`src/rtl/wload_seq.sv`:
```
// Weight/bias frame loader: streams NWORDS words into a shadow bank, checks an
// XOR checksum word, then commits the whole frame to wbus on a single edge.
module wload_seq #(
  parameter int NWORDS = 17,
  parameter int AW     = 5
) (
  input  logic                   clk,
  input  logic                   reset,
  input  logic                   start,
  input  logic                   in_valid,
  input  logic [31:0]            in_data,
  output logic                   in_ready,
  output logic [32*NWORDS-1:0]   wbus,
  output logic                   busy,
  output logic                   loaded,
  output logic                   err,
  output logic [AW-1:0]          idx
);

  typedef enum logic [1:0] {IDLE, LOAD, CHECK} state_t;

  state_t                   r_state, w_state_nxt;
  logic [AW-1:0]            r_idx;
  logic [31:0]              r_csum;
  logic [NWORDS-1:0][31:0]  r_shadow;
  logic [NWORDS-1:0][31:0]  r_wbus;
  logic                     r_loaded, r_err;
  logic                     w_start, w_wr, w_last, w_commit, w_fail;

  assign w_last = (r_idx == AW'(NWORDS-1));

  always_comb begin
    w_state_nxt = r_state;
    w_start     = 1'b0;
    w_wr        = 1'b0;
    w_commit    = 1'b0;
    w_fail      = 1'b0;
    case (r_state)
      IDLE: if (start) begin
        w_start     = 1'b1;
        w_state_nxt = LOAD;
      end
      LOAD: if (in_valid) begin
        w_wr = 1'b1;
        if (w_last) w_state_nxt = CHECK;
      end
      CHECK: if (in_valid) begin
        if (in_data == r_csum) w_commit = 1'b1;
        else                   w_fail   = 1'b1;
        w_state_nxt = IDLE;
      end
      default: w_state_nxt = IDLE;
    endcase
  end

  always_ff @(posedge clk) begin
    if (reset) r_state <= IDLE;
    else       r_state <= w_state_nxt;
  end

  always_ff @(posedge clk) begin
    if (reset) begin
      r_idx    <= '0;
      r_csum   <= '0;
      r_wbus   <= '0;
      r_loaded <= 1'b0;
      r_err    <= 1'b0;
    end else begin
      if (w_start) begin
        r_idx    <= '0;
        r_csum   <= '0;
        r_loaded <= 1'b0;
        r_err    <= 1'b0;
      end
      if (w_wr) begin
        r_csum <= r_csum ^ in_data;
        // idx parks on the last word so CHECK still reports NWORDS-1
        if (!w_last) r_idx <= r_idx + AW'(1);
      end
      if (w_commit) begin
        r_wbus   <= r_shadow;
        r_loaded <= 1'b1;
      end
      if (w_fail) r_err <= 1'b1;
    end
  end

  // Shadow bank is never reset: every slot is rewritten before any commit.
  always_ff @(posedge clk) begin
    if (w_wr) r_shadow[r_idx] <= in_data;
  end

  assign in_ready = (r_state != IDLE);
  assign busy     = (r_state != IDLE);
  assign wbus     = r_wbus;
  assign loaded   = r_loaded;
  assign err      = r_err;
  assign idx      = r_idx;

endmodule

```
`config.mk`:
```
export PLATFORM = ihp-sg13g2
export DESIGN_NAME = wload_seq
export DESIGN_NICKNAME = d
export VERILOG_FILES = /design/src/rtl/wload_seq.sv
export SDC_FILE = /design/constraint.sdc
export NUM_CORES = 1
export LEC_CHECK = 0
export ABC_AREA = 1
export BUFFER_PORTS_ARGS = -buffer_cell sg13g2_buf_2
export CAP_MARGIN = 20
export CORE_UTILIZATION = 30
export CTS_BUF_LIST = sg13g2_buf_2
export DETAILED_ROUTE_END_ITERATION = 7
export SYNTH_ARGS = -nofsm -noshare
export SYNTH_HDL_FRONTEND = slang
export SYNTH_SLANG_ARGS = --single-unit
```
`constraint.sdc`:
```
create_clock -name clk -period 1.54 [get_ports clk]
set_input_delay 0.308 -clock clk [delete_from_list [all_inputs] [get_ports clk]]
set_output_delay 0.308 -clock clk [all_outputs]
set_load 0.05 [all_outputs]
```
==> metrics list, run 1 <==
* Full die area: 393000 µm²
* Flops & latches, synth: 1129
- H-tree Lvls: 6
* Maximum net fanout on the critical path: 5
- The initial utilization of the core area, before any placement, comes to 30.1%.
* Commonest register cell after synthesis: sg13g2_dfrbpq_1
- The finished layout holds 9431 standard cells, fillers aside.
* Total Nets Final: 9307
- The core region is 349000 µm².
- Utilization of the core after routing: 41.9%
- TritonCTS built the clock tree.
- Worst Setup Start Kind: input port
- The number of pins exceeding their max-slew limit in the final report was 0.
* Leading cell type in the layout, fill and taps excluded: sg13g2_inv_1
* Number of tap cells added at floorplan: 0
* Die Span Y: 627 µm
* Crit share post-route: 120%
* Top library cells by usage in the layout, fill and taps aside: 1235 x sg13g2_inv_1, 1129 x sg13g2_tiehi, 1009 x sg13g2_nand2_2
- The count of nets left with antenna violations once routing finished came out at 0.
* Static Leakage: 14000 nW
- DRC marker count from the first detailed-route iteration: 3167
* Fraction of final layout cells with drive strength greater than 1: 40.0%
- Synthesized netlist cell count: 6242
* Power density over the cells: 384 nW/µm²
* Number of global-route vias before repair: 48000
* Multiplexer area fraction after synthesis: 0%
- Post-route worst setup slack: -0.306 ns
- Synth warnings: 1
- Via-to-Cell Ratio: 5.19
- Tightest Hold Check Type: in -> reg
- Clock tree synthesis inserted a total of 364 buffers.
- Number of hold-slack violations in the final timing report: 0
- Clock tree synthesis found a total of 1129 sinks.
* I/O pins: 589
- Max_slew headroom: 81.4%
* Total setup violations reported at the end of the flow: 722
* Placed wire-length estimate after detailed placement: 210 mm
* Number of standard-cell rows in the floorplan: 156
- STA puts the critical path data arrival time at 2.60 ns.
- For the worst-skew pair, the clock arrives at the later sink with an insertion delay of 0.95 ns.
* Routability Congestion: 0.525
- Setup CP Type: in -> reg
* Post-Syn Area: 105000 µm²
* Simple-gate share of the synthesized area: 27.7%
- Final clock skew: 0.0757 ns
- Total placed cells including tap cells: 8476
- Initial antenna violation count: 11
* Min Clock Period, post-route: 1.85 ns
* Die boundary width: 627 µm
- DR pass1 iterations: 5
* Vias after detailed routing: 48900
* Fmax: 0.542 GHz
* Setup repair after global routing missed its margin: true
* Clock input transition at the sequential cells of the worst setup and hold paths: 0.06 ns
- Type of element capturing the critical path: flip-flop
- Clock tree synthesis selected as its root buffer the cell sg13g2_buf_2.
* Routed Wire Length: 282 mm
* Number of max-fanout violations in the final report: 1
- OpenSTA, run right after detailed placement, puts the worst setup slack at -0.549 ns.
- Total grt overflow: 0
- The synthesized netlist devotes 5.09% of its cell area to compound gates.
- Fraction of synthesized cell area in xor and xnor cells: 0.442%
- Area Growth Syn to Fin: 39.0%
- Entering global routing, the biggest net connects 17 pins.
- For the pin with the worst max-slew slack, the measured transition is 0.467 ns.
* Violated checks: fanout limit, setup timing
- Number of remaining DRC errors: 0
- Maxcap violations: 0
- Seq/Total Area, Yosys: 52.7%
* Combinational family with the most area after synthesis: simple AND/OR/NAND/NOR gates
- The run finished, with violations left.
* Wire length of the first global-routing pass: 396 mm
* Number of buffer cells added on primary ports: 588
- Average cell area after synthesis: 16.8 µm²
- VDD sags by at most 0.0126 V.
* Required @ worst endpoint: 2.29 ns
- Global routing consumed, over all layers together, 8.90% of the routing resources.
* Yosys cell types: 29
- After detailed routing, the average wire length per cell comes to 29.9 µm.
- Maximum root-to-sink buffer count: 4
- Number of fillers in the final layout: 20600
==> what timing repair did <==
item / CTS / global route
endpoints found under the setup margin: 1115 / 1395
pin swaps: 54 / 40
hold buffers: 45 / 22
hold endpoints to repair: 634 / 30
setup buffers: 273 / 109
gates resized for setup: 2038 / 226
==> final timing paths <==
kind / startpoint / to / slack [ns] / cells past startpoint
setup / recovery: in_data[15] / wbus[349]$_SDFFE_PP0P_ / -0.31 / 19
hold / removal: in_data[26] / r_shadow[282]$_DFFE_PP_ / 0.22 / 4
setup reg to reg: r_csum[15]$_SDFFE_PP0P_ / wbus[349]$_SDFFE_PP0P_ / -0.23 / 16
hold reg to reg: r_shadow[173]$_DFFE_PP_ / r_shadow[173]$_DFFE_PP_ / 0.29 / 2
==> state kept, by name, summed over array words and instances, names as in the netlist <==
signal	count
r_shadow	544
wbus	544
r_csum	32
idx	5
r_state	2
err	1
loaded	1
==> stage by stage <==
| stage | hold slack [ns] | power, mW | setup TNS [ns] | instance area, µm² |
|---|---|---|---|---|
| final | 0.220 | 56.0 | -120.02 | 146000 |
| after global routing | -0.0106 | 57.7 | -390.76 | 146000 |
| after CTS | 0.00132 | 55.8 | -162.85 | 143000 |
| after detailed placement | 0.280 | 42.7 | -169.00 | 122000 |
| after global placement | 0.277 | 42.6 | -143.54 | 122000 |
| after floorplan | 0.267 | 41.8 | 0 | 113000 |
==> logic make-up after synthesis <==
group	Yosys count
XOR/XNOR	32
flip-flops	1129
other	1
AO/OA/AOI/OAI	589
buffers and inverters	1626
AND/OR/NAND/NOR	2865
==> worst max-delay path: stages <==
cell and delay [ns]:
sg13g2_dlygate4sd3_1 0.40, sg13g2_buf_2 0.09, sg13g2_dlygate4sd3_1 0.40, sg13g2_xnor2_1 0.12, sg13g2_nand2_1 0.10, sg13g2_nor2_2 0.14
sg13g2_nand2_2 0.08, sg13g2_nor2_2 0.08, sg13g2_buf_1 0.08, sg13g2_nand3_1 0.10, sg13g2_buf_8 0.12, sg13g2_buf_8 0.08
sg13g2_buf_16 0.08, sg13g2_buf_16 0.08, sg13g2_buf_16 0.08, sg13g2_buf_16 0.08, sg13g2_nand2_2 0.04, sg13g2_nand2_2 0.06
sg13g2_nor2b_2 0.05
==> cell type report <==
type	count	area [µm²]	share of cell area (%)
Antenna cell	2	10.9	0.00746
Clock buffer	401	3640	2.49
Clock inverter	123	717	0.491
Inverter	1134	6180	4.24
Multi-Input combinational cell	3486	35100	24.1
Sequential cell	1129	56300	38.6
Tie cell	1129	8190	5.61
Timing Repair Buffer	2027	35800	24.5
==> synth_stat cells (all sizes together) (9+ instances only) <==
| library cell | n | area [µm²] |
|---|---|---|
| nor3 | 9 | 103 |
| buf | 492 | 8660 |
| nand2b | 31 | 281 |
| nor2b | 544 | 6640 |
| nand4 | 544 | 5920 |
| xnor2 | 31 | 450 |
| o21ai | 547 | 4960 |
| nor2 | 18 | 171 |
| a21oi | 40 | 363 |
| inv | 1134 | 6180 |
| nand2 | 1715 | 15900 |
| dfrbpq | 1129 | 55300 |
==> layer usage <==
| layer | vias to the layer above | GRT usage, % | wire [µm] |
|---|---|---|---|
| Metal1 | 25200 | - | - |
| Metal2 | 22500 | 22.9 | 157000 |
| Metal3 | 1230 | 13.2 | 114000 |
| Metal4 | 18 | 0.384 | 11200 |
| Metal5 | - | 0 | 158 |
==> power by group <==
group | switching [mW] | internal, mW
registers | 0.151 | 40.1
clock network | 8.37 | 5.37
logic | 1.47 | 0.588
Note: power is estimated with default switching activity, not from simulation.
==> inputs of run 2 (changes only) <==
clock period = 1.6 ns   (was 1.54 ns; I/O delays follow)
==> run 2 against run 1 <==
Effect of this change:
- the flow still finishes with violations (fanout limit, setup timing)
- first-iteration DRC count is 1.6% lower
- register-to-register slack worse by 0.03 ns
- global-route usage is 0.084 points higher
- final cell count is 0.39% higher
- clock power hardly changed
- cell area is 0.78% lower
- sequential power is 4% lower
- core utilization is 0.33 points lower
- routed wire length is 0.92% higher
- die area stayed put
- count of clock-buffer cells in the layout stayed put
- critical path type is now reg -> reg
- largest power group unchanged
==> metrics list, run 2 (synthesized netlist as in run 1, its figures left out) <==
* Run status: finished, violations left
- Violated checks: fanout limit, setup timing
- The worst setup path is captured at a flip-flop.
- The critical path is of the reg -> reg type.
* Post-route ant nets: 0
- Worst Hold End: r_shadow[528]$_DFFE_PP_
- At the end of routability-driven placement, the weighted congestion stood at 0.524.
- The floorplan step set the die width to 627 µm.
- After floorplanning, the core was divided into 156 placement rows.
- The detailed router finished its first iteration with 3115 violations.
- For this run, the number of standard cells in the final layout without fillers is 9468.
- Metal3 routed WL: 114 mm
- Critical R2R Capture: r_csum[21]$_SDFFE_PP0P_
* Clk sinks: 1129
- Tightest Hold Check Type: in -> reg
- The filler cells instantiated in the layout total 20700.
- Worst reg2reg setup slack: -0.26 ns
- Number of max-fanout violations in the final report: 1
* Fmax: 0.539 GHz
- The die is 627 µm tall.
- In this run the count of I/O pins placed on the die edge is 589.
- Leaving out fill and tap cells, the most frequent cell in the layout is sg13g2_inv_1.
- Full die area: 393000 µm²
- Hold path start: in_data[16]
- The first global-routing pass estimated 400 mm of wire.
* Worst Setup Start Kind: flip-flop
- The initial antenna violation count came to 9.
- After detailed routing, the number of vias per cell comes to 5.19.
* Root Buffer: sg13g2_buf_2
- Across the VDD grid, the largest voltage drop is 0.0133 V.
* Slew Limit Fails: 0
- The wire-length estimate of the detail-placed layout is 210 mm.
* Worst-Skew Late Latency: 0.97 ns
* Detailed-routed wire length on Metal4: 11.6 mm
- Top library cells by usage in the layout, fill and taps aside: 1244 x sg13g2_inv_1, 1129 x sg13g2_tiehi, 1082 x sg13g2_nand2_2
* Number of global-route vias before repair: 48700
* Hold slack final: 0.210 ns
* Worst R2R Start: r_csum[21]$_SDFFE_PP0P_
* Total track usage: 8.99%
- Data arrival time of the worst path: 2.69 ns
- After detailed routing, the wire length on Metal2 is 159 mm.
- Accumulated negative setup slack: -48.40 ns
* Total Nets Final: 9320
* Post-route worst setup slack: -0.256 ns
- Summing all non-filler instances in the final layout gives an area of 145000 µm².
- After detailed routing, the average wire length per cell comes to 30.0 µm.
- Across the run, the number of max-cap violations was 0.
- Max_slew headroom: 79.8%
- Num CTS Buffers: 364
- Number of hold-slack violations in the final timing report: 0
- The final layout contains routed wiring with a total length of 284 mm.
* Required @ worst endpoint: 2.44 ns
* Min Clock Period, post-route: 1.86 ns
- CTS tree: built
* Maximum root-to-sink buffer count: 4
* Total setup violations reported at the end of the flow: 560
- Buffers placed on the I/O ports in this run total 588.
- Placed cell areas: 121000 µm²
- Number of tap cells added at floorplan: 0
* Area Growth Syn to Fin: 37.9%
* Crit share post-route: 116%
- Fraction of final layout cells with drive strength greater than 1: 40.4%
* Power density over the cells: 374 nW/µm²
- Static Leakage: 14100 nW
* Utilization of the core after routing: 41.5%
- Worst hold path cell count: 4
- The region available for standard cell placement spans 349000 µm².
- Clock-pin slew was measured on the worst setup and hold paths at 0.06 ns.
* H-tree Lvls: 6
* Worst Tran Pin Value: 0.507 ns
- Worst reg-to-reg path cell count: 20
- Between clock sinks in the finished design, the worst skew comes to 0.0712 ns.
* Setup repair after global routing missed its margin: true
- The total overflow left after global routing is 0.
- DR pass1 iterations: 5
- Entering global routing, the biggest net connects 17 pins.
* Total placed cells including tap cells: 8436
- For this run, design rule violations remaining after detail routing come to 0.
- Vias after detailed routing: 49100
- Initial Util: 30.1%
* Maximum net fanout on the critical path: 2
-- run 2: cell count changes in the layout (fill, tap and decap cells not counted), moves of 7 or more --
cell,change
sg13g2_dfrbpq_2,+7
sg13g2_inv_2,+16
sg13g2_dfrbpq_1,-7
sg13g2_buf_2,+11
sg13g2_buf_16,-48
sg13g2_nand2_1,-73
sg13g2_buf_4,-23
sg13g2_buf_1,+53
sg13g2_inv_1,+9
sg13g2_nand2_2,+73
sg13g2_buf_8,+16
-- run 2: area by class of cell --
| cell class | instances | area [µm²] | area share [%] |
|---|---|---|---|
| flip-flops and latches | 1129 | 56300 | 38.9 |
| inverters | 1134 | 6190 | 4.27 |
| repair buffers | 2040 | 34200 | 23.6 |
| clock inverters | 147 | 867 | 0.599 |
| tie cells | 1129 | 8190 | 5.66 |
| diodes | 2 | 10.9 | 0.00752 |
| clock buffers | 401 | 3640 | 2.51 |
| multi-input cells | 3486 | 35400 | 24.4 |
-- run 2: worst max-delay path, cell delays in order (launching register included) --
cell and delay, ns:
sg13g2_dfrbpq_2 0.21, sg13g2_xnor2_1 0.11, sg13g2_buf_1 0.10, sg13g2_buf_1 0.06
sg13g2_buf_1 0.07, sg13g2_buf_1 0.08, sg13g2_buf_1 0.07, sg13g2_buf_2 0.07
sg13g2_buf_1 0.07, sg13g2_buf_1 0.07, sg13g2_buf_1 0.08, sg13g2_buf_1 0.07
sg13g2_buf_1 0.07, sg13g2_buf_2 0.08, sg13g2_buf_2 0.07, sg13g2_buf_1 0.06
sg13g2_buf_1 0.07, sg13g2_buf_1 0.07, sg13g2_buf_1 0.08, sg13g2_nand2b_1 0.09
sg13g2_a21oi_1 0.07
-- run 2: stage by stage --
step                worst slack (ns)  power [mW]
global placement              -0.458        41.0
global route                  -0.522        55.7
detailed placement            -0.601        41.0
finish                        -0.256        54.1
CTS                           -0.339        53.8
floorplan                      0.208        40.2
-- run 2: worst max-delay path by stage --
stage	start	depth (start not counted)	endpoint
6_report	r_csum[21]$_SDFFE_PP0P_	20	r_csum[21]$_SDFFE_PP0P_
5_1_grt	r_state[1]$_SDFFE_PP0P_	4	busy
3_5_place_dp	in_data[0]	12	wbus[413]$_SDFFE_PP0P_
4_1_cts	r_state[0]$_SDFFE_PP0P_	4	in_ready
3_3_place_gp	in_data[0]	12	wbus[340]$_SDFFE_PP0P_
2_1_floorplan	in_data[31]	14	wbus[100]$_SDFFE_PP0P_
-- run 2: per-layer routing --
layer / up-vias / track usage (%) / share of wire, %
Metal1: 25200 / - / -
Metal2: 22700 / 23.3 / 56
Metal3: 1212 / 13.3 / 40
Metal4: 14 / 0.325 / 4.1
Metal5: - / 0.0145 / 0.073
-- run 2: timing repair --
item	in CTS	in global routing
pin swaps	66	56
endpoints found under the setup margin	1091	1412
setup buffers	262	177
hold buffers	47	25
cloned	0	0
endpoints found under the hold margin	702	39
resized for setup	2139	175
-- run 2: report_power, final --
group          switching (mW)  total [mW]  internal [mW]
Clock                    8.23        13.5           5.23
Sequential              0.147        38.7           38.5
Combinational            1.42        1.96          0.536
==> inputs of run 3 (changes only) <==
CORE_UTILIZATION = 35   (was 30)
==> run 3 against run 2 <==
Effect of this change:
- the run still ends with fanout limit, setup timing unresolved
- non-clock buffer count increased by 25
- clock skew decreased by 0.0090 ns
- total power decreased by 0.43%
- critical path depth decreased by 2
- cell area decreased by 0.31%
- first-iteration DRC count decreased by 4.1%
- core utilization increased by 6.9 points
- register-to-register slack improved by 0.15 ns
- sequential share of layout area increased by 0.11 points
- global-route usage increased by 1.0 points
- sequential power about the same
- via count decreased by 0.96%
- critical path type is now in -> reg
==> metrics list, run 3 (synthesized netlist as in run 1, its figures left out) <==
- Run status: finished, violations left
- The final reports fail on fanout limit, setup timing.
* Tightest Hold Check Type: in -> reg
* Number of hold-slack violations in the final timing report: 0
- The total area inside the core boundary comes to 298000 µm².
* Initial antenna violation count: 4
- Setup violations remaining at the end of the flow were counted as 536.
- For flop-to-flop paths, the worst setup slack is -0.11 ns.
- In this run the remaining antenna-violating nets after routing total 0.
- For this run, the post-layout net count is 9345.
* Num CTS Buffers: 364
- Static Leakage: 10900 nW
- Worst R2R Start: r_csum[30]$_SDFFE_PP0P_
- I/O pins: 589
- Routed Wire Length: 275 mm
* DRC marker count from the first detailed-route iteration: 2986
- For this design the ratio of total power to cell area is 373 nW/µm².
- The area growth from synthesis to layout is 37.5%.
- Clk sinks: 1129
- Setup repair after global routing missed its margin: true
- Traced cell by cell, the critical path runs through dlygate4sd3_1 -> buf_2 -> dlygate4sd3_1 -> xnor2_1 -> nand2_1 -> nor2_2 -> nand2_2 -> nor2_2 -> nand3_1 -> buf_8 -> buf_8 -> buf_16 -> buf_16 -> buf_2 -> buf_16 -> nand2_2 -> nand2_2 -> nor2b_2.
* H-tree Lvls: 6
* Die Span Y: 583 µm
- Switching power share of the total: 17.8%
* Fraction of final layout cells with drive strength greater than 1: 39.8%
- Max-cap violations in this run came to 0.
* Worst Tran Pin Value: 0.497 ns
- Setup CP Type: in -> reg
- Total power for the finished layout comes to 53.9 mW.
- In the routed design, unresolved DRC markers number 0.
- The worst-case IR drop observed on VDD is 0.0248 V.
- Fmax: 0.549 GHz
- The number of buffers and inverters on the critical path is 9.
* Total grt overflow: 0
* Total track usage: 9.99%
* Top delay family on crit path: buffers and inverters
- Maximum root-to-sink buffer count: 4
* Final clock skew: 0.0622 ns
* End point of the critical path: wbus[13]$_SDFFE_PP0P_
- Launching element of the worst setup path: in_data[7]
* Max_slew headroom: 80.2%
- Seq pwr share: 71.8%
* Utilization of the core after routing: 48.5%
- TritonCTS built the clock tree.
- Type of element capturing the critical path: flip-flop
* Worst reg-to-reg path cell count: 17
- Leaving out fill and tap cells, the most frequent cell in the layout is sg13g2_inv_1.
* Number of buffer cells added on primary ports: 588
- Row generation in the floorplan step produced 144 rows.
- Worst-Skew Late Latency: 0.91 ns
- In the finished design, the share of the clock period the worst path needs comes to 114%.
* Detailed-route wire length per cell: 29.0 µm
- For this design the total switching power over the nets is 9.60 mW.
* Root Buffer: sg13g2_buf_2
- The worst setup path is launched from an input port.
- The first detailed-routing pass ran for 5 iterations.
- In the post-route analysis, the smallest setup slack over all paths is -0.222 ns.
* Total internal power: 44.3 mW
* Number of global-route vias before repair: 48500
* Top library cells by usage in the layout, fill and taps aside: 1253 x sg13g2_inv_1, 1129 x sg13g2_tiehi, 1058 x sg13g2_nand2_2
* Routability Congestion: 0.524
- After detailed routing, the number of vias per cell comes to 5.13.
* Full die area: 340000 µm²
* Number of fillers in the final layout: 16700
* Logic depth of the worst path, buffers included: 18
- After clock tree synthesis, the clock-pin slew on the worst setup and hold paths is 0.06 ns.
* Maximum net fanout on the critical path: 8
* Die boundary width: 583 µm
- Clock power frac: 24.7%
- Detailed placement finished with a half-perimeter wire length of 202 mm.
- Initial Util: 35.3%
- Critical Path Max Stage Delay: 0.43 ns
- Cell at the slowest stage of the critical path: sg13g2_dlygate4sd3_1
- The first global-routing pass estimated 386 mm of wire.
* Min Clock Period, post-route: 1.82 ns
* Combinational share of power: 3.5%
* Number of tap cells added at floorplan: 0
- Slew Limit Fails: 0
- At the worst endpoint, the required time is 2.38 ns.
- Pin count of the biggest net entering global routing: 17
* Critical R2R Capture: wbus[13]$_SDFFE_PP0P_
- Data arrival time of the worst path: 2.61 ns
* Vias after detailed routing: 48700
* Number of max-fanout violations in the final report: 1
[run 3: cell count changes in the layout (fill, tap and decap cells not counted), sizes merged]
cell	delta
inv	-2
dlygate4sd3	-17
buf	+42
antennanp	-1
[run 3: per-stage QoR]
step	instance area [µm²]	std cells	TNS (ns)	hold WS, ns	setup WS (ns)
floorplan	113000	7370	0	0.267	0.208
CTS	142000	9305	-34.09	0.00847	-0.236
finish	144000	9490	-62.19	0.207	-0.222
global route	144000	9490	-191.20	0.00179	-0.394
global placement	122000	8471	-213.48	0.277	-0.451
detailed placement	122000	8477	-220.13	0.280	-0.524
[run 3: timing repair]
| action | CTS | global route |
|---|---|---|
| setup buffers | 254 | 176 |
| pin swaps | 58 | 28 |
| setup endpoints to repair | 1108 | 1261 |
| hold endpoints to repair | 353 | 24 |
| hold buffers | 36 | 18 |
| resized for setup | 2049 | 135 |
[run 3: final cells by class]
cell class | instances | area [µm²] | share of cell area, %
antenna | 1 | 5.44 | 0.00377
clock buffer | 401 | 3640 | 2.52
clock inverter | 145 | 835 | 0.578
inverter | 1134 | 6190 | 4.29
multi-input combinational | 3486 | 35400 | 24.5
sequential | 1129 | 56300 | 39.0
tie | 1129 | 8190 | 5.67
timing repair buffer | 2065 | 33800 | 23.4
[run 3: power by group through the flow]
stage               sequential [mW]  combinational (mW)  clock [mW]
global placement               39.3                1.70           0
global route                   38.6                2.14        14.6
floorplan                      39.2               0.979           0
CTS                            38.7                1.83        13.1
finish                         38.7                1.91        13.3
detailed placement             39.3                1.72           0
[run 3: per-layer routing]
layer,track usage (%),wire (µm)
Metal2,25.2,152000
Metal3,15.4,114000
Metal4,0.214,8390
Metal5,0,60
[run 3: tightest hold or removal path, cell delays in order]
cell	delay [ns]
sg13g2_dlygate4sd3_1	0.37
sg13g2_buf_2	0.09
sg13g2_xnor2_1	0.11
sg13g2_nand2b_1	0.08
sg13g2_a21oi_1	0.06
[run 3: worst min-delay path by stage]
stage	cells past startpoint	start	endpoint	slack, ns
floorplan	2	r_shadow[291]$_DFFE_PP_	r_shadow[291]$_DFFE_PP_	0.27
global route	5	in_data[22]	r_csum[22]$_SDFFE_PP0P_	0.002
detailed placement	2	r_shadow[337]$_DFFE_PP_	r_shadow[337]$_DFFE_PP_	0.28
CTS	5	in_data[20]	r_csum[20]$_SDFFE_PP0P_	0.008
global placement	2	r_shadow[110]$_DFFE_PP_	r_shadow[110]$_DFFE_PP_	0.28
finish	5	in_data[14]	r_csum[14]$_SDFFE_PP0P_	0.21
